**src/rtl/fft_ctrl_pkg.sv**
```systemverilog
// Shared types and geometry for the FFT frame controller.
package fft_ctrl_pkg;

    localparam int unsigned DATA_W     = 16;
    localparam int unsigned BANKS      = 4;
    localparam int unsigned BANK_DEPTH = 512;
    localparam int unsigned N_POINTS   = BANKS * BANK_DEPTH;
    localparam int unsigned ADDR_W     = $clog2(BANK_DEPTH);
    localparam int unsigned IDX_W      = $clog2(N_POINTS);
    localparam int unsigned BANK_W     = $clog2(BANKS);

    typedef enum logic [1:0] {
        FILL     = 2'd0,
        LAUNCH   = 2'd1,
        WAIT_RDY = 2'd2,
        READOUT  = 2'd3
    } state_t;

    // Top index bits pick the bank, the rest is the in-bank word address.
    function automatic logic [BANK_W-1:0] bank_of(input logic [IDX_W-1:0] k);
        return k[IDX_W-1 -: BANK_W];
    endfunction

endpackage

```
**src/rtl/fft_out_fifo.sv**
```systemverilog
// Small synchronous FIFO with occupancy count; head is shown combinationally.
module fft_out_fifo #(
    parameter  int unsigned DEPTH = 4,
    parameter  int unsigned WIDTH = 16,
    localparam int unsigned CNT_W = $clog2(DEPTH + 1)
) (
    input  logic             i_clk,
    input  logic             i_rst,
    input  logic             i_push,
    input  logic [WIDTH-1:0] i_data,
    input  logic             i_pop,
    output logic [WIDTH-1:0] o_data,
    output logic             o_valid,
    output logic [CNT_W-1:0] o_count
);

    localparam int unsigned      PTR_W    = (DEPTH > 1) ? $clog2(DEPTH) : 1;
    localparam logic [PTR_W-1:0] LAST_PTR = PTR_W'(DEPTH - 1);

    logic [WIDTH-1:0] r_mem [DEPTH];
    logic [PTR_W-1:0] r_wr_ptr;
    logic [PTR_W-1:0] r_rd_ptr;
    logic [CNT_W-1:0] r_count;
    logic             w_push;
    logic             w_pop;

    assign w_pop  = i_pop & (r_count != '0);
    assign w_push = i_push & ((r_count != CNT_W'(DEPTH)) | w_pop);

    // Pointer, count and storage update.
    always_ff @(posedge i_clk) begin
        if (i_rst) begin
            r_wr_ptr <= '0;
            r_rd_ptr <= '0;
            r_count  <= '0;
        end else begin
            if (w_push) begin
                r_mem[r_wr_ptr] <= i_data;
                r_wr_ptr        <= (r_wr_ptr == LAST_PTR) ? '0 : r_wr_ptr + PTR_W'(1);
            end
            if (w_pop) begin
                r_rd_ptr <= (r_rd_ptr == LAST_PTR) ? '0 : r_rd_ptr + PTR_W'(1);
            end
            case ({w_push, w_pop})
                2'b10:   r_count <= r_count + CNT_W'(1);
                2'b01:   r_count <= r_count - CNT_W'(1);
                default: r_count <= r_count;
            endcase
        end
    end

    // Empty FIFO presents zero so stale storage never leaks out.
    assign o_valid = (r_count != '0);
    assign o_data  = o_valid ? r_mem[r_rd_ptr] : '0;
    assign o_count = r_count;

endmodule

```
**src/rtl/fft_frame_ctrl.sv**
```systemverilog
// Frame sequencer: loads 2048 ADC samples into four banks, launches the FFT,
// waits for completion and streams the real-part results out in order.
module fft_frame_ctrl
    import fft_ctrl_pkg::*;
#(
    parameter int unsigned TIMEOUT = 65535,
    parameter int unsigned RD_LAT  = 2
) (
    input  logic              iCLK,
    input  logic              iRESET,
    input  logic [DATA_W-1:0] iADC_DATA,
    input  logic              iADC_VALID,
    output logic [DATA_W-1:0] oDATA,
    output logic [ADDR_W-1:0] oADDR_WR_0,
    output logic [ADDR_W-1:0] oADDR_WR_1,
    output logic [ADDR_W-1:0] oADDR_WR_2,
    output logic [ADDR_W-1:0] oADDR_WR_3,
    output logic              oWE_0,
    output logic              oWE_1,
    output logic              oWE_2,
    output logic              oWE_3,
    output logic              oSTART,
    input  logic              iFFT_RDY,
    output logic [ADDR_W-1:0] oADDR_RD_0,
    output logic [ADDR_W-1:0] oADDR_RD_1,
    output logic [ADDR_W-1:0] oADDR_RD_2,
    output logic [ADDR_W-1:0] oADDR_RD_3,
    input  logic [DATA_W-1:0] iDATA_RE_0,
    input  logic [DATA_W-1:0] iDATA_RE_1,
    input  logic [DATA_W-1:0] iDATA_RE_2,
    input  logic [DATA_W-1:0] iDATA_RE_3,
    output logic [DATA_W-1:0] oOUT_DATA,
    output logic              oOUT_VALID,
    input  logic              iOUT_READY,
    output logic              oBUSY,
    output logic              oERR,
    output logic [15:0]       oDROP_CNT
);

    localparam int unsigned      FIFO_DEPTH = RD_LAT + 2;
    localparam int unsigned      CNT_W      = $clog2(FIFO_DEPTH + 1);
    localparam int unsigned      SUM_W      = CNT_W + 1;
    localparam int unsigned      TMO_W      = $clog2(TIMEOUT + 1);
    localparam int unsigned      DROP_W     = 16;
    localparam logic [IDX_W-1:0] LAST_IDX   = IDX_W'(N_POINTS - 1);

    state_t                       r_state;
    logic [IDX_W-1:0]             r_wr_idx;
    logic [IDX_W-1:0]             r_rd_idx;
    logic [IDX_W-1:0]             r_xfer;
    logic                         r_rd_done;
    logic                         r_rdy_q;
    logic [TMO_W-1:0]             r_tmo;
    logic [RD_LAT:0]              r_vld_pipe;
    logic [RD_LAT:0][BANK_W-1:0]  r_bank_pipe;
    logic [DATA_W-1:0]            r_data;
    logic [BANKS-1:0][ADDR_W-1:0] r_addr_wr;
    logic [BANKS-1:0][ADDR_W-1:0] r_addr_rd;
    logic [BANKS-1:0]             r_we;
    logic                         r_start;
    logic                         r_busy;
    logic                         r_err;
    logic [DROP_W-1:0]            r_drop;

    logic                         w_rdy_rise;
    logic                         w_pop;
    logic                         w_push;
    logic                         w_issue;
    logic                         w_credit_ok;
    logic [CNT_W-1:0]             w_fifo_cnt;
    logic [CNT_W-1:0]             w_occ;
    logic [CNT_W-1:0]             w_inflight;
    logic [DATA_W-1:0]            w_fifo_data;
    logic                         w_fifo_valid;
    logic [DATA_W-1:0]            w_push_data;

    assign w_rdy_rise = iFFT_RDY & ~r_rdy_q;
    assign w_pop      = w_fifo_valid & iOUT_READY;
    assign w_push     = r_vld_pipe[RD_LAT];
    assign w_occ      = w_fifo_cnt - CNT_W'(w_pop);

    // Number of reads issued whose data has not yet reached the FIFO.
    always_comb begin
        w_inflight = '0;
        for (int unsigned i = 0; i <= RD_LAT; i++) begin
            w_inflight = w_inflight + CNT_W'(r_vld_pipe[i]);
        end
    end

    // Issue only when the FIFO is guaranteed a free slot for the returning word.
    assign w_credit_ok = (SUM_W'(w_occ) + SUM_W'(w_inflight)) < SUM_W'(FIFO_DEPTH);
    assign w_issue     = (r_state == READOUT) & ~r_rd_done & w_credit_ok;

    // Route the returning bank's data using the delayed bank select.
    always_comb begin
        w_push_data = iDATA_RE_0;
        case (r_bank_pipe[RD_LAT])
            2'd1:    w_push_data = iDATA_RE_1;
            2'd2:    w_push_data = iDATA_RE_2;
            2'd3:    w_push_data = iDATA_RE_3;
            default: w_push_data = iDATA_RE_0;
        endcase
    end

    fft_out_fifo #(
        .DEPTH (FIFO_DEPTH),
        .WIDTH (DATA_W)
    ) u_fifo (
        .i_clk   (iCLK),
        .i_rst   (iRESET),
        .i_push  (w_push),
        .i_data  (w_push_data),
        .i_pop   (w_pop),
        .o_data  (w_fifo_data),
        .o_valid (w_fifo_valid),
        .o_count (w_fifo_cnt)
    );

    // Frame FSM with registered bank-write, launch, read-issue and status outputs.
    always_ff @(posedge iCLK) begin
        if (iRESET) begin
            r_state     <= FILL;
            r_wr_idx    <= '0;
            r_rd_idx    <= '0;
            r_xfer      <= '0;
            r_rd_done   <= 1'b0;
            r_rdy_q     <= 1'b0;
            r_tmo       <= '0;
            r_vld_pipe  <= '0;
            r_bank_pipe <= '0;
            r_data      <= '0;
            r_addr_wr   <= '0;
            r_addr_rd   <= '0;
            r_we        <= '0;
            r_start     <= 1'b0;
            r_busy      <= 1'b0;
            r_err       <= 1'b0;
            r_drop      <= '0;
        end else begin
            r_rdy_q    <= iFFT_RDY;
            r_we       <= '0;
            r_start    <= 1'b0;
            r_vld_pipe <= {r_vld_pipe[RD_LAT-1:0], w_issue};
            r_bank_pipe[0] <= bank_of(r_rd_idx);
            for (int unsigned i = 1; i <= RD_LAT; i++) begin
                r_bank_pipe[i] <= r_bank_pipe[i-1];
            end

            if (iADC_VALID && (r_state != FILL) && (r_drop != '1)) begin
                r_drop <= r_drop + DROP_W'(1);
            end

            if (w_issue) begin
                r_addr_rd[bank_of(r_rd_idx)] <= r_rd_idx[ADDR_W-1:0];
                r_rd_idx <= r_rd_idx + IDX_W'(1);
                if (r_rd_idx == LAST_IDX) begin
                    r_rd_done <= 1'b1;
                end
            end

            case (r_state)
                FILL: begin
                    if (iADC_VALID) begin
                        r_we[bank_of(r_wr_idx)]      <= 1'b1;
                        r_addr_wr[bank_of(r_wr_idx)] <= r_wr_idx[ADDR_W-1:0];
                        r_data   <= iADC_DATA;
                        r_err    <= 1'b0;
                        r_wr_idx <= r_wr_idx + IDX_W'(1);
                        if (r_wr_idx == LAST_IDX) begin
                            r_state <= LAUNCH;
                            r_busy  <= 1'b1;
                        end
                    end
                end
                LAUNCH: begin
                    r_start <= 1'b1;
                    r_tmo   <= '0;
                    r_state <= WAIT_RDY;
                end
                WAIT_RDY: begin
                    if (w_rdy_rise) begin
                        r_rd_idx  <= '0;
                        r_rd_done <= 1'b0;
                        r_xfer    <= '0;
                        r_state   <= READOUT;
                    end else if (r_tmo == TMO_W'(TIMEOUT - 1)) begin
                        r_err    <= 1'b1;
                        r_wr_idx <= '0;
                        r_busy   <= 1'b0;
                        r_state  <= FILL;
                    end else begin
                        r_tmo <= r_tmo + TMO_W'(1);
                    end
                end
                READOUT: begin
                    if (w_pop) begin
                        r_xfer <= r_xfer + IDX_W'(1);
                        if (r_xfer == LAST_IDX) begin
                            r_wr_idx <= '0;
                            r_busy   <= 1'b0;
                            r_state  <= FILL;
                        end
                    end
                end
                default: r_state <= FILL;
            endcase
        end
    end

    assign oDATA      = r_data;
    assign oADDR_WR_0 = r_addr_wr[0];
    assign oADDR_WR_1 = r_addr_wr[1];
    assign oADDR_WR_2 = r_addr_wr[2];
    assign oADDR_WR_3 = r_addr_wr[3];
    assign oWE_0      = r_we[0];
    assign oWE_1      = r_we[1];
    assign oWE_2      = r_we[2];
    assign oWE_3      = r_we[3];
    assign oSTART     = r_start;
    assign oADDR_RD_0 = r_addr_rd[0];
    assign oADDR_RD_1 = r_addr_rd[1];
    assign oADDR_RD_2 = r_addr_rd[2];
    assign oADDR_RD_3 = r_addr_rd[3];
    assign oOUT_DATA  = w_fifo_data;
    assign oOUT_VALID = w_fifo_valid;
    assign oBUSY      = r_busy;
    assign oERR       = r_err;
    assign oDROP_CNT  = r_drop;

endmodule
```
**config.mk**
```make
export PLATFORM = ihp-sg13g2
export DESIGN_NAME = fft_frame_ctrl
export DESIGN_NICKNAME = d
export VERILOG_FILES = /design/src/rtl/fft_ctrl_pkg.sv /design/src/rtl/fft_out_fifo.sv /design/src/rtl/fft_frame_ctrl.sv
export SDC_FILE = /design/constraint.sdc
export NUM_CORES = 1
export LEC_CHECK = 0
export BUFFER_PORTS_ARGS = -buffer_cell sg13g2_buf_2
export CORE_ASPECT_RATIO = 1.75
export CORE_UTILIZATION = 51
export CTS_CLUSTER_SIZE = 8
export DETAILED_ROUTE_END_ITERATION = 10
export GPL_TIMING_DRIVEN = 0
export MAX_ROUTING_LAYER = Metal4
export PLACE_DENSITY_LB_ADDON = 0.3
export SETUP_SLACK_MARGIN = 0.2
export SYNTH_ARGS = -nofsm -noshare
export SYNTH_HDL_FRONTEND = slang
export SYNTH_SLANG_ARGS = --single-unit
```
**constraint.sdc**
```tcl
create_clock -name iCLK -period 1.39 [get_ports iCLK]
set_clock_uncertainty 0.05 [all_clocks]
set_input_delay 0.0695 -clock iCLK [delete_from_list [all_inputs] [get_ports iCLK]]
set_output_delay 0.0695 -clock iCLK [all_outputs]
set_load 0.1 [all_outputs]
```
* After elaboration in Yosys (flattened, before gate mapping) *
Memory sizes are Yosys's and may differ from the RTL's. A register that Yosys moved wholly into a read port is not among the register bits.
Index checks and enable logic that the tools add are counted.

storage, ports and cells
  flip-flop bits (word level) = 180
  bits in writable memories = 64
  output and inout bits = 128
  word-level logic and storage cells = 159
  memories = 1

operators by class
  add/sub/neg operators = 13
  order comparisons = 5
  equal/unequal tests = 25
  multiplexer cells = 56
  bitwise operators = 11
  reduce and logical (&&, ||, !) cells = 20

memory list
  memory        depth  width  rd ports  clocked after memory_dff  write ports  RTL line            source
  u_fifo.r_mem  4      16     1         1                         1            fft_out_fifo.sv:20  logic [WIDTH-1:0] r_mem [DEPTH];

operator list
  operator                 count
  $mux W11                 10
  $bwmux W36               2
  $mux W16                 3
  $pmux W16 S3             1
  $demux W9 S2             2
  $add A11 B1 Y11 const B  3
  $eq A11 B11 Y1 const B   3
  $pmux W11 S3             1
  $add A16 B1 Y16 const B  2
  $pmux W16 S2             1
  $pmux W11 S2             1
  $mux W2                  10
  $mux W1                  18
  $mux W9                  2
  $eq A16 B16 Y1 const B   1
  $ne A16 B16 Y1 const B   1
  $eq A2 B2 Y1 const B     7
  $ne A2 B2 Y1 const B     6
  $reduce_bool A2 Y1       5
  $pmux W2 S4              1
  $reduce_and A7 Y1        1
  $and A1 B1 Y1            6
  $eq A2 B1 Y1 const B     3
  $lt A2 B3 Y1 const B     2
  26 further kinds         38

* Logic depth before layout (Yosys ltp) *
Gate-level depths: netlist of run 1.

  depth in word-level cells = 9
  mapped depth = 10

* Cells and area by module *
From an unflattened synthesis of run 1, not the netlist that was laid out.

second synthesis, totals
  cell total of the unflattened synthesis = 1122
  area, all modules = 21968.6 um^2

modules (own cells, without submodules)
  module          times used  cells each  area an instance (um^2)  seq. area each (um^2)
  fft_frame_ctrl  1           893         15759.7                  8475.1
  fft_out_fifo    1           229         6208.8                   3576.2

* Least setup slack after synthesis of run 1 *
OpenSTA, ideal clock, no wires.

  path type = register to register
  start point = register r_drop[1], in the netlist oDROP_CNT[1]
  end point = register r_drop[12], in the netlist oDROP_CNT[12]
  library setup time = 124 ps
  data arrival time = 1495 ps
  path slack = -279 ps
  stages on the path, launching flop included = 8
  period minus slack after synthesis = 1669 ps
  cell sequence = dfrbpq_1 -> nand4_1 -> or4_1 -> buf_1 -> nor3_1 -> nand4_1 -> xor2_1 -> nor2_1

between the ends
  longest elaborated chain between the ends = 2
  elaborated cells between the ends (all ways) = 3

RTL lines
  what                                                     RTL line               source
  from (decl)                                              fft_frame_ctrl.sv:63   logic [DROP_W-1:0] r_drop;
  from (signal assigned)                                   fft_frame_ctrl.sv:150  r_drop <= r_drop + DROP_W'(1);
  branches (longest 2 deep; another with $add A16 B1 Y16)  --

Parallel ways; which one is timed is not known.
A chain may end at the register's enable or synchronous reset.

* Worst setup path after layout of run 1 *
  start point = register r_xfer[0]
  end point = register r_wr_idx[1]

between the ends
  longest elaborated chain between the ends = 3

RTL lines
  what                                RTL line               source
  from (decl)                         fft_frame_ctrl.sv:50   logic [IDX_W-1:0] r_xfer;
  from (signal assigned)              fft_frame_ctrl.sv:197  r_xfer <= r_xfer + IDX_W'(1);
  $eq A11 B11 Y1                      fft_frame_ctrl.sv:198  if (r_xfer == LAST_IDX) begin
  $ne A2 B1 Y1 (no source line)       --
  $reduce_and A6 Y1 (no source line)  --
  to (signal assigned)                fft_frame_ctrl.sv:168  r_wr_idx <= r_wr_idx + IDX_W'(1);
  to (decl)                           fft_frame_ctrl.sv:48   logic [IDX_W-1:0] r_wr_idx;

No other way between the ends.

==> metrics.cfg, run 1 <==
[power_and_ir_drop]
power.leakage_nw = 944.0
peakVddDrop_mv = 11.49
power_density_nw_per_um2 = 551.5

[grt]
overflow = 0
track_usage = 0.1666
antenna_found_initial = 0
grt_pass1_wl_mm = 81.45
grt_max_degree = 11
grt_pass1_vias = 10720

[die]
initial_core_util = 0.5159
taps = 0
die_x_um = 191.9
die_h_um = 309.6
rows = 72
dieArea_um2 = 59400
core_area_um2 = 42590
num_io_pins = 213

[synthesis]
avgSynthCellArea_um2 = 19.53
seq_area_frac_synth = 0.5485
yosysWarnings = 1
synth_seq_cells = 246
synthDistinctLibCells = 38
netlist_instances = 1125
synth.cell_area_um2 = 21970

[cts]
cts.clk_slew.worst_paths_ns = 0.03
cts_buffer_depth = 3
cts_num_sinks = 246
cts_tree = built
clock_latency_ns = 0.30
cts-root-buf = buf_8
h-tree-depth = 3
cts_buffers = 40

[critical_path]
critPathMaxStageDelay_ns = 0.19
crit_type = reg2reg
path_cells = buf_2 > nand3_1 > nor4_2 > nand3_1 > a22oi_1 > buf_2 > buf_8 > buf_16 > o21ai_1 > a21o_1
cp.required_ns = 1.52
path_buf_inv = 4
crit_path_top_delay_cell = nor4_2
cp.arrival_ns = 1.68
cp_max_fo = 8
cp-end-kind = flip-flop
critPathTopFamily = simple AND/OR/NAND/NOR gates
cp-start-kind = flip-flop

[flow_run]
maxCapViolations = 0

[drt]
drc_errors = 0
dr.pass1.iters = 5
drtIter0Drc = 1026
drtAntennaViolNets = 0
wirelength_mm = 61.24
vias = 11330
wl_per_cell_um = 33.05
viasPerCell = 6.113

[finish]
final_nets = 1938
fill_cells = 1455
multi_input_area_um2 = 9771
synthToLayoutAreaGrowth_pct = 51.15
drive_gt1_frac = 0.3524
regArea_um2 = 12090
n_antenna_cell = 0

[timing]
drv_fanout = 0
period_minus_slack_ns = 1.554
rsz0062_at_grt = true
fin_ws_ns = -0.1638
setup-tns-final_ns = -8.866
max_freq_ghz = 0.6436
post-route-period-util = 1.118
finalSetupViolations = 132
drv_slew = 0
worst_slew_pin_slew_ns = 0.3312
finalHoldViolCount = 0
slew_headroom = 0.8679

[run_status]
status = complete, but fails checks
violations = negative setup slack

[placed_design]
pre_cts_slack_ns = -0.4822
io_buffers = 211
gp_congestion = 0.6251
dp_hpwl_mm = 36.02

[worst_hold_path]
hold_class = in2reg

## what timing repair did
item,4_1_cts,5_1_grt
hold buffers,17,0
pin swaps,85,112
resized for setup,312,203
setup buffers,111,38
endpoints found under the hold margin,17,0
endpoints found under the setup margin,258,252
## worst paths after layout
kind	from	to	slack, ns	depth (start not counted)
max	r_xfer[0]	r_wr_idx[1]	-0.16	10
min reg2reg	r_bank_pipe[1]	r_bank_pipe[3]	0.21	1
max reg2reg	r_xfer[0]	r_wr_idx[1]	-0.16	10
min	iDATA_RE_2[0]	u_fifo.r_mem[1][0]	0.14	3
## logic make-up (layout without fill, tap and decap cells)
kind of cell / after synthesis / count (layout) / share of synthesized area
other: 1 / 246 / 0.0003303
muxes: 146 / 146 / 0.1496
xor gates and xnor gates: 32 / 32 / 0.02114
DFF: 246 / 246 / 0.5485
AOI/OAI and AO/OA: 131 / 131 / 0.05697
and+or+nand+nor: 454 / 454 / 0.1790
buffers and inverters: 115 / 598 / 0.04435
## synthesized netlist by cell type
library cell	count	area, um^2
nand2_1	124	899.9
or2_1	8	72.58
inv_2	1	7.258
mux4_1	32	1219
a21oi_1	85	771.1
and4_1	6	87.09
or4_1	1	14.52
nand4_1	19	206.8
nor4_1	9	97.98
a21o_1	3	38.10
dfrbpq_1	246	12050
a21oi_2	1	14.52
mux2_1	114	2068
xnor2_1	16	232.2
nor4_2	1	21.77
and2_1	37	335.7
buf_4	9	130.6
nand3_1	30	272.2
nor3_1	19	172.4
nor2b_2	2	25.40
a221oi_1	7	101.6
inv_1	20	108.9
or3_2	1	14.52
or3_1	3	38.10
and3_1	12	152.4
tiehi	1	7.258
o21ai_1	30	272.2
a22oi_1	5	54.24
buf_1	56	406.4
buf_2	25	226.8
nor2_1	98	711.2
buf_8	4	94.35
nand2_2	1	10.89
nand3b_1	7	88.91
xor2_1	16	232.2
nor3_2	3	48.99
nor2b_1	64	580.6
nand2b_1	9	81.65
## per-stage QoR
step	power, W	cell area, um^2	std cells	utilization	hold slack, ns
after floorplan	0.01096	24150	1370	-	0.1096
after global placement	0.01133	26060	1581	0.6120	0.1899
after detailed placement	0.01143	26510	1643	0.6226	0.1951
after CTS	0.01772	31530	1813	0.7403	0.08907
after global routing	0.01870	33210	1853	0.7798	0.1247
final	0.01832	33210	1853	0.7798	0.1374
## cell usage in the layout (no fill, tap or decap), types with 21 or more instances in the layout
cell type	instances
buf_1	118
and2_1	25
nor2_1	69
nand3_1	30
dfrbpq_2	21
mux4_1	32
mux2_1	114
dfrbpq_1	225
buf_16	79
nand2_1	67
o21ai_1	30
tiehi	246
a21oi_2	59
nand2_2	58
buf_8	92
buf_2	251
nor2_2	29
nor2b_1	60
a21oi_1	27
## sequential cells by signal, indices dropped and copies added, names as in the netlist, 11 cells and up, named ones only
signal / count
r_rd_idx: 11
r_tmo: 16
r_wr_idx: 11
oDROP_CNT: 16
r_xfer: 11
oDATA: 16
u_fifo.r_mem: 64
## worst reg2reg max path, stage by stage, from the launching register on
cell and delay [ns]:
dfrbpq_1 0.17, buf_2 0.10, nand3_1 0.18, nor4_2 0.19
nand3_1 0.14, a22oi_1 0.15, buf_2 0.13, buf_8 0.08
buf_16 0.07, o21ai_1 0.05, a21o_1 0.13
## per-layer routing
metal   routed length (um)  GRT usage
Metal2               33980     0.3407
Metal4                6588    0.01400
Metal3               20680     0.1498
Metal5                   0          -
## power breakdown
part | switching, W | internal, W | total (W)
Clock | 0.00213 | 0.00382 | 0.00595
Combinational | 0.00137 | 0.00110 | 0.00248
Sequential | 0.0000827 | 0.00981 | 0.00989
## area by class of cell
cell class,count,area share
repair buffers,441,0.1875
inverters,21,0.003497
flip-flops and latches,246,0.3640
plain buffers,94,0.04671
clock buffers,41,0.05010
multi-input cells,763,0.2942
clock inverters,1,0.0002185
tie cells,246,0.05376
Power figures use the tool's default switching activity.
==> inputs of run 2 (changes only) <==
--- a/config.mk
+++ b/config.mk
@@ -6,8 +6,10 @@
 export NUM_CORES = 1
 export LEC_CHECK = 0
 export BUFFER_PORTS_ARGS = -buffer_cell sg13g2_buf_2
+export CELL_PAD_IN_SITES_DETAIL_PLACEMENT = 1
+export CELL_PAD_IN_SITES_GLOBAL_PLACEMENT = 2
 export CORE_ASPECT_RATIO = 1.75
-export CORE_UTILIZATION = 51
+export CORE_UTILIZATION = 36
 export CTS_CLUSTER_SIZE = 8
 export DETAILED_ROUTE_END_ITERATION = 10
 export GPL_TIMING_DRIVEN = 0
==> run 2 against run 1 <==
- largest cell class unchanged
- global-route usage shrank 4.2 points
- highest routed layer unchanged
- the run still ends with negative setup slack unresolved
- first-iteration DRC count down 44%
- combinational power rose by 5%
- power is 3.8% higher
==> metrics.cfg, run 2 (same netlist as run 1, synthesis figures left out) <==
[run_status]
violations = negative setup slack  ; unchanged
status = complete, but fails checks  ; unchanged

[placed_design]
pre_cts_slack_ns = -0.6818  ; was -0.4822 ns
gp_congestion = 0.6221  ; was 0.6251
io_buffers = 211  ; unchanged
dp_hpwl_mm = 40.27  ; was 36.02 mm

[grt]
grt_pass1_vias = 10800  ; was 10.72k
overflow = 0  ; unchanged
track_usage = 0.1249  ; was 0.1666
antenna_found_initial = 0  ; unchanged
grt_pass1_wl_mm = 83.30  ; was 81.45 mm
grt_max_degree = 9  ; was 11

[critical_path]
cp_max_fo = 8  ; unchanged
path_cells = buf_8 > buf_16 > nor2b_2 > o21ai_1 > nand3_1 > buf_1 > nand3_1 > buf_2 > nand4_1 > buf_4 > buf_16 > mux2_1  ; was buf_2 > nand3_1 > nor4_2 > nand3_1 > a22oi_1 > buf_2 > buf_8 > buf_16 > o21ai_1 > a21o_1
crit_path_top_delay_cell = dfrbpq_2  ; was nor4_2
cp-start-kind = flip-flop  ; unchanged
path_buf_inv = 6  ; was 4
startpoint = u_fifo.o_count[0]  ; was r_xfer[0]
critPathTopFamily = buffers and inverters  ; was simple AND/OR/NAND/NOR gates
crit-reg2reg-launch = u_fifo.o_count[0]  ; was r_xfer[0]
cp.required_ns = 1.48  ; was 1.52 ns
critPathMaxStageDelay_ns = 0.20  ; was 0.19 ns
rrSetupSlack_ns = -0.16  ; about the same
crit_type = reg2reg  ; unchanged
cp-end-kind = flip-flop  ; unchanged
cp.arrival_ns = 1.64  ; was 1.68 ns

[cts]
cts-root-buf = buf_16  ; was buf_8
cts_buffers = 40  ; unchanged
cts_buffer_depth = 3  ; unchanged
cts.clk_slew.worst_paths_ns = 0.03  ; about the same
cts_num_sinks = 246  ; unchanged
clock_latency_ns = 0.26  ; was 0.30 ns
cts_tree = built  ; unchanged
h-tree-depth = 3  ; unchanged

[finish]
n_antenna_cell = 0  ; unchanged
final_util = 0.5615  ; was 0.7798
final_nets = 1950  ; was 1,938
drive_gt1_frac = 0.3641  ; was 0.3524
final_cell_mix = buf_2, tiehi, dfrbpq_1, mux2_1, buf_1  ; was buf_2, tiehi, dfrbpq_1, buf_1, mux2_1
top_register = u_fifo.r_mem  ; unchanged
fill_cells = 3750  ; was 1,455
synthToLayoutAreaGrowth_pct = 54.72  ; was 51.15%
largest_reg_flops = 64  ; unchanged
final_common_cell = buf_2  ; unchanged
regArea_um2 = 12090  ; about the same
multi_input_area_um2 = 9760  ; was 9771 um^2

[flow_run]
maxCapViolations = 0  ; unchanged

[power_and_ir_drop]
switching_share = 0.1915  ; was 0.1955
peakVddDrop_mv = 10.19  ; was 11.49 mV
internal_power_w = 0.01537  ; was 0.01473 W
power_switching_w = 0.003640  ; was 0.003580 W
clkPwrFrac = 0.343  ; was 0.325
combPwrFrac = 0.137  ; was 0.135
total_power_w = 0.01901  ; was 0.01832 W
seqPwrFrac = 0.520  ; was 0.540
power_density_nw_per_um2 = 559.3  ; was 551.5 nW/um^2
power.leakage_nw = 1790  ; was 944.0 nW

[die]
taps = 0  ; unchanged
rows = 86  ; was 72
num_io_pins = 213  ; unchanged
die_h_um = 361.8  ; was 309.6 um
die_x_um = 221.7  ; was 191.9 um
initial_core_util = 0.3629  ; was 0.5159
dieArea_um2 = 80230  ; was 59,400 um^2
core_area_um2 = 60540  ; was 42,590 um^2

[worst_hold_path]
hold_start = iFFT_RDY  ; was iDATA_RE_2[0]
hold_class = in2reg  ; unchanged

[drt]
drtAntennaViolNets = 0  ; unchanged
viasPerCell = 5.501  ; was 6.113
wl_per_cell_um = 31.15  ; was 33.05 um
dr.pass1.iters = 4  ; was 5
vias = 10260  ; was 11.33k
drtIter0Drc = 571  ; was 1,026
drc_errors = 0  ; unchanged
wirelength_mm = 58.09  ; was 61.24 mm

[timing]
post-route-period-util = 1.113  ; was 1.118
worst_slew_pin_slew_ns = 0.3036  ; was 0.3312 ns
drv_fanout = 0  ; unchanged
max_freq_ghz = 0.6464  ; was 0.6436 GHz
fin_ws_ns = -0.1571  ; was -0.1638 ns
slew_headroom = 0.8789  ; was 0.8679
finalSetupViolations = 163  ; was 132
finalHoldViolCount = 0  ; unchanged
period_minus_slack_ns = 1.547  ; was 1.554 ns
drv_slew = 0  ; unchanged
rsz0062_at_grt = true  ; unchanged

[run 2: final timing paths]
kind,endpoint,cells after the start
worst max-delay path,oADDR_RD_3[4],12
worst min register to register,r_bank_pipe[3],1
worst max register to register,oADDR_RD_3[4],12
worst min-delay path,r_state[0],6
[run 2: routing by layer]
| layer | vias up | routed length [um] | track usage |
|---|---|---|---|
| Metal5 | - | 0 | - |
| Metal4 | 0 | 1589 | 0.003191 |
| Metal3 | 173 | 21070 | 0.1205 |
| Metal2 | 4733 | 35430 | 0.2520 |
| Metal1 | 5354 | - | - |
[run 2: layout make-up]
class | count | area share
Buffer | 94 | 0.04991
Clock inverter | 1 | 0.0002135
Sequential cell | 246 | 0.3558
Timing Repair Buffer | 453 | 0.1963
Clock buffer | 41 | 0.05471
Inverter | 21 | 0.003416
Multi-Input combinational cell | 763 | 0.2871
Tie cell | 246 | 0.05252
[run 2: power groups by stage]
| stage | registers, W | clock network, W | logic (W) |
|---|---|---|---|
| 3_5_place_dp | 0.00995 | 0 | 0.00152 |
| 6_report | 0.00989 | 0.00653 | 0.00260 |
| 3_3_place_gp | 0.00995 | 0 | 0.00142 |
| 4_1_cts | 0.00987 | 0.00661 | 0.00208 |
| 2_1_floorplan | 0.0103 | 0 | 0.000677 |
| 5_1_grt | 0.00990 | 0.00689 | 0.00276 |
[run 2: what timing repair did]
action,in CTS,in global routing
setup buffers,119,42
pin swaps,96,101
hold endpoints to repair,17,0
setup endpoints to repair,255,250
resized for setup,382,183
hold buffers,17,0
[run 2: worst reg2reg max path, stage delays in order, from the launching register on]
cell      delay, ns
dfrbpq_2       0.20
buf_8          0.09
buf_16         0.07
nor2b_2        0.08
o21ai_1        0.09
nand3_1        0.11
buf_1          0.09
nand3_1        0.05
buf_2          0.11
nand4_1        0.15
buf_4          0.13
buf_16         0.09
mux2_1         0.13
[run 2: per-stage QoR]
step	instances	hold slack [ns]	TNS (ns)	cell area (um^2)
5_1_grt	1865	0.1307	-27.65	33990
3_5_place_dp	1645	0.1912	-77.82	26530
2_1_floorplan	1370	0.1096	0	24150
6_report	1865	0.1394	-10.99	33990
3_3_place_gp	1581	0.1839	-6.806	26060
4_1_cts	1823	0.1005	-5.746	32270
==> inputs of run 3 (changes only) <==
--- a/config.mk
+++ b/config.mk
@@ -8,7 +8,8 @@
 export BUFFER_PORTS_ARGS = -buffer_cell sg13g2_buf_2
 export CELL_PAD_IN_SITES_DETAIL_PLACEMENT = 1
 export CELL_PAD_IN_SITES_GLOBAL_PLACEMENT = 2
-export CORE_ASPECT_RATIO = 1.75
+export CORE_ASPECT_RATIO = 0.7
+export CORE_MARGIN = 17
 export CORE_UTILIZATION = 36
 export CTS_CLUSTER_SIZE = 8
 export DETAILED_ROUTE_END_ITERATION = 10
==> run 3 against run 2 <==
- the run still ends with negative setup slack unresolved
- largest cell class unchanged
- cell area decreased by 1.1%
- flip-flop and latch count stayed put
- register-to-register slack worse by 0.05 ns
- worst setup slack got worse by 0.054 ns
- routed wire length is 4.1% lower
- via count fell by 2.1%
- clock power about the same
- critical path depth up 1
- highest routed layer unchanged
- first-iteration DRC count fell by 37%
==> metrics.cfg, run 3 (same netlist as run 1, synthesis figures left out) <==
[run_status]
status = complete, but fails checks  ; unchanged
violations = negative setup slack  ; unchanged

[finish]
largest_reg_flops = 64  ; unchanged
top_register = u_fifo.r_mem  ; unchanged
drive_gt1_frac = 0.3518  ; was 0.3641
synthToLayoutAreaGrowth_pct = 53.03  ; was 54.72%
final_area_um2 = 33620  ; was 33,990 um^2
final_nets = 1958  ; was 1,950
fill_cells = 3693  ; was 3,750
multi_input_area_um2 = 9698  ; was 9760 um^2
fin_cells = 1873  ; was 1,865
final_common_cell = buf_2  ; unchanged
regArea_um2 = 12100  ; was 12,090 um^2
final_cell_mix = buf_2, tiehi, dfrbpq_1, buf_1, mux2_1  ; was buf_2, tiehi, dfrbpq_1, mux2_1, buf_1
n_antenna_cell = 0  ; unchanged

[cts]
cts_buffers = 40  ; unchanged
cts_tree = built  ; unchanged
h-tree-depth = 3  ; unchanged
cts_num_sinks = 246  ; unchanged
cts-root-buf = buf_16  ; unchanged
cts.clk_slew.worst_paths_ns = 0.02  ; was 0.03 ns
clock_latency_ns = 0.26  ; about the same
cts_buffer_depth = 3  ; unchanged

[critical_path]
critPathMaxStageDelay_ns = 0.19  ; was 0.20 ns
cp-start-kind = flip-flop  ; unchanged
crit_path_top_delay_cell = dfrbpq_2  ; unchanged
cp-end-kind = flip-flop  ; unchanged
crit_type = reg2reg  ; unchanged
critPathTopFamily = buffers and inverters  ; unchanged
path_buf_inv = 7  ; was 6
cp.arrival_ns = 1.69  ; was 1.64 ns
cp.required_ns = 1.48  ; about the same
path_cells = buf_8 > buf_16 > nor2b_2 > o21ai_1 > nand3_1 > buf_1 > nand3_1 > buf_2 > buf_1 > nand4_1 > buf_4 > buf_16 > mux2_1  ; was buf_8 > buf_16 > nor2b_2 > o21ai_1 > nand3_1 > buf_1 > nand3_1 > buf_2 > nand4_1 > buf_4 > buf_16 > mux2_1
cp_max_fo = 8  ; unchanged

[drt]
metal2_length_mm = 30.35  ; was 35.43 mm
viasPerCell = 5.364  ; was 5.501
wirelength_mm = 55.70  ; was 58.09 mm
wl_metal4_um = 652  ; was 1.589 mm
vias = 10050  ; was 10.26k
drtIter0Drc = 359  ; was 571
drtAntennaViolNets = 0  ; unchanged
metal3_length_mm = 24.70  ; was 21.07 mm
wl_per_cell_um = 29.74  ; was 31.15 um
top_layer = Metal4  ; unchanged
drc_errors = 0  ; unchanged
dr.pass1.iters = 4  ; unchanged

[timing]
worst_slew_pin_slew_ns = 0.3041  ; was 0.3036 ns
finalHoldViolCount = 0  ; unchanged
drv_slew = 0  ; unchanged
max_freq_ghz = 0.6245  ; was 0.6464 GHz
fin_ws_ns = -0.2113  ; was -0.1571 ns
slew_headroom = 0.8787  ; was 0.8789
post-route-period-util = 1.152  ; was 1.113
drv_fanout = 0  ; unchanged
rsz0062_at_grt = true  ; unchanged
hold_slack_ns = 0.1430  ; was 0.1394 ns
finalSetupViolations = 164  ; was 163
period_minus_slack_ns = 1.601  ; was 1.547 ns

[die]
num_io_pins = 213  ; unchanged
die_h_um = 240.7  ; was 361.8 um
taps = 0  ; unchanged
core_area_um2 = 60160  ; was 60,540 um^2
initial_core_util = 0.3652  ; was 0.3629
rows = 54  ; was 86
dieArea_um2 = 79250  ; was 80,230 um^2
die_x_um = 329.3  ; was 221.7 um

[grt]
grt_pass1_vias = 10920  ; was 10.80k
grt_pass1_wl_mm = 81.40  ; was 83.30 mm
track_usage = 0.1207  ; was 0.1249
grt_max_degree = 9  ; unchanged
antenna_found_initial = 0  ; unchanged
overflow = 0  ; unchanged

[placed_design]
dp_hpwl_mm = 39.23  ; was 40.27 mm
dp_cells = 1645  ; unchanged
dpl-instance-area_um2 = 26530  ; unchanged
pre_cts_slack_ns = -0.6335  ; was -0.6818 ns
io_buffers = 211  ; unchanged
gp_congestion = 0.6386  ; was 0.6221

[power_and_ir_drop]
peakVddDrop_mv = 13.28  ; was 10.19 mV
power_density_nw_per_um2 = 559.1  ; was 559.3 nW/um^2
total_power_w = 0.01880  ; was 0.01901 W
power.leakage_nw = 1786  ; was 1790 nW

[flow_run]
maxCapViolations = 0  ; unchanged

[worst_hold_path]
hold_class = in2reg  ; unchanged

run 3: per-stage QoR:
stage	TNS, ns	util
after floorplan	0	-
after global placement	-11.42	0.4333
after detailed placement	-79.21	0.4410
after CTS	-8.736	0.5291
after global routing	-31.47	0.5589
final	-16.18	0.5589
run 3: per-layer routing:
layer,up-vias,track usage
Metal5,-,-
Metal4,0,0.0008576
Metal3,102,0.1482
Metal2,4606,0.2060
Metal1,5338,-
run 3: worst min-delay path, delay by kind of cell:
kind,cells,cell delay [ns]
buffers and inverters,2,0.15
AND/OR/NAND/NOR,3,0.15
AO/OA/AOI/OAI,1,0.04
run 3: what timing repair did:
item                       in CTS  in global routing
pin swaps                      81                 95
setup endpoints to repair     260                255
gates resized for setup       324                187
hold endpoints to repair       17                  0
setup buffers                  95                 74
hold buffers                   17                  0
run 3: area by class of cell:
type | instances | area share
buffer | 94 | 0.04495
clock buffer | 41 | 0.05531
clock inverter | 1 | 0.0002159
inverter | 21 | 0.003454
multi-input combinational | 763 | 0.2884
sequential | 246 | 0.3600
tie | 246 | 0.05310
timing repair buffer | 461 | 0.1945
run 3: worst paths after layout:
path | slack [ns] | endpoint | from | cells after the start
setup / recovery | -0.21 | oADDR_RD_3[8] | u_fifo.o_count[0] | 13
hold / removal | 0.14 | r_state[0] | iFFT_RDY | 6
setup reg to reg | -0.21 | oADDR_RD_3[8] | u_fifo.o_count[0] | 13
hold reg to reg | 0.20 | r_bank_pipe[2] | r_bank_pipe[0] | 1
run 3: where the power goes:
group,internal (W),switching (W),total (W)
clock,0.00430,0.00220,0.00650
sequential,0.00981,0.0000646,0.00988
combinational,0.00112,0.00130,0.00242
total,0.0152,0.00357,0.0188
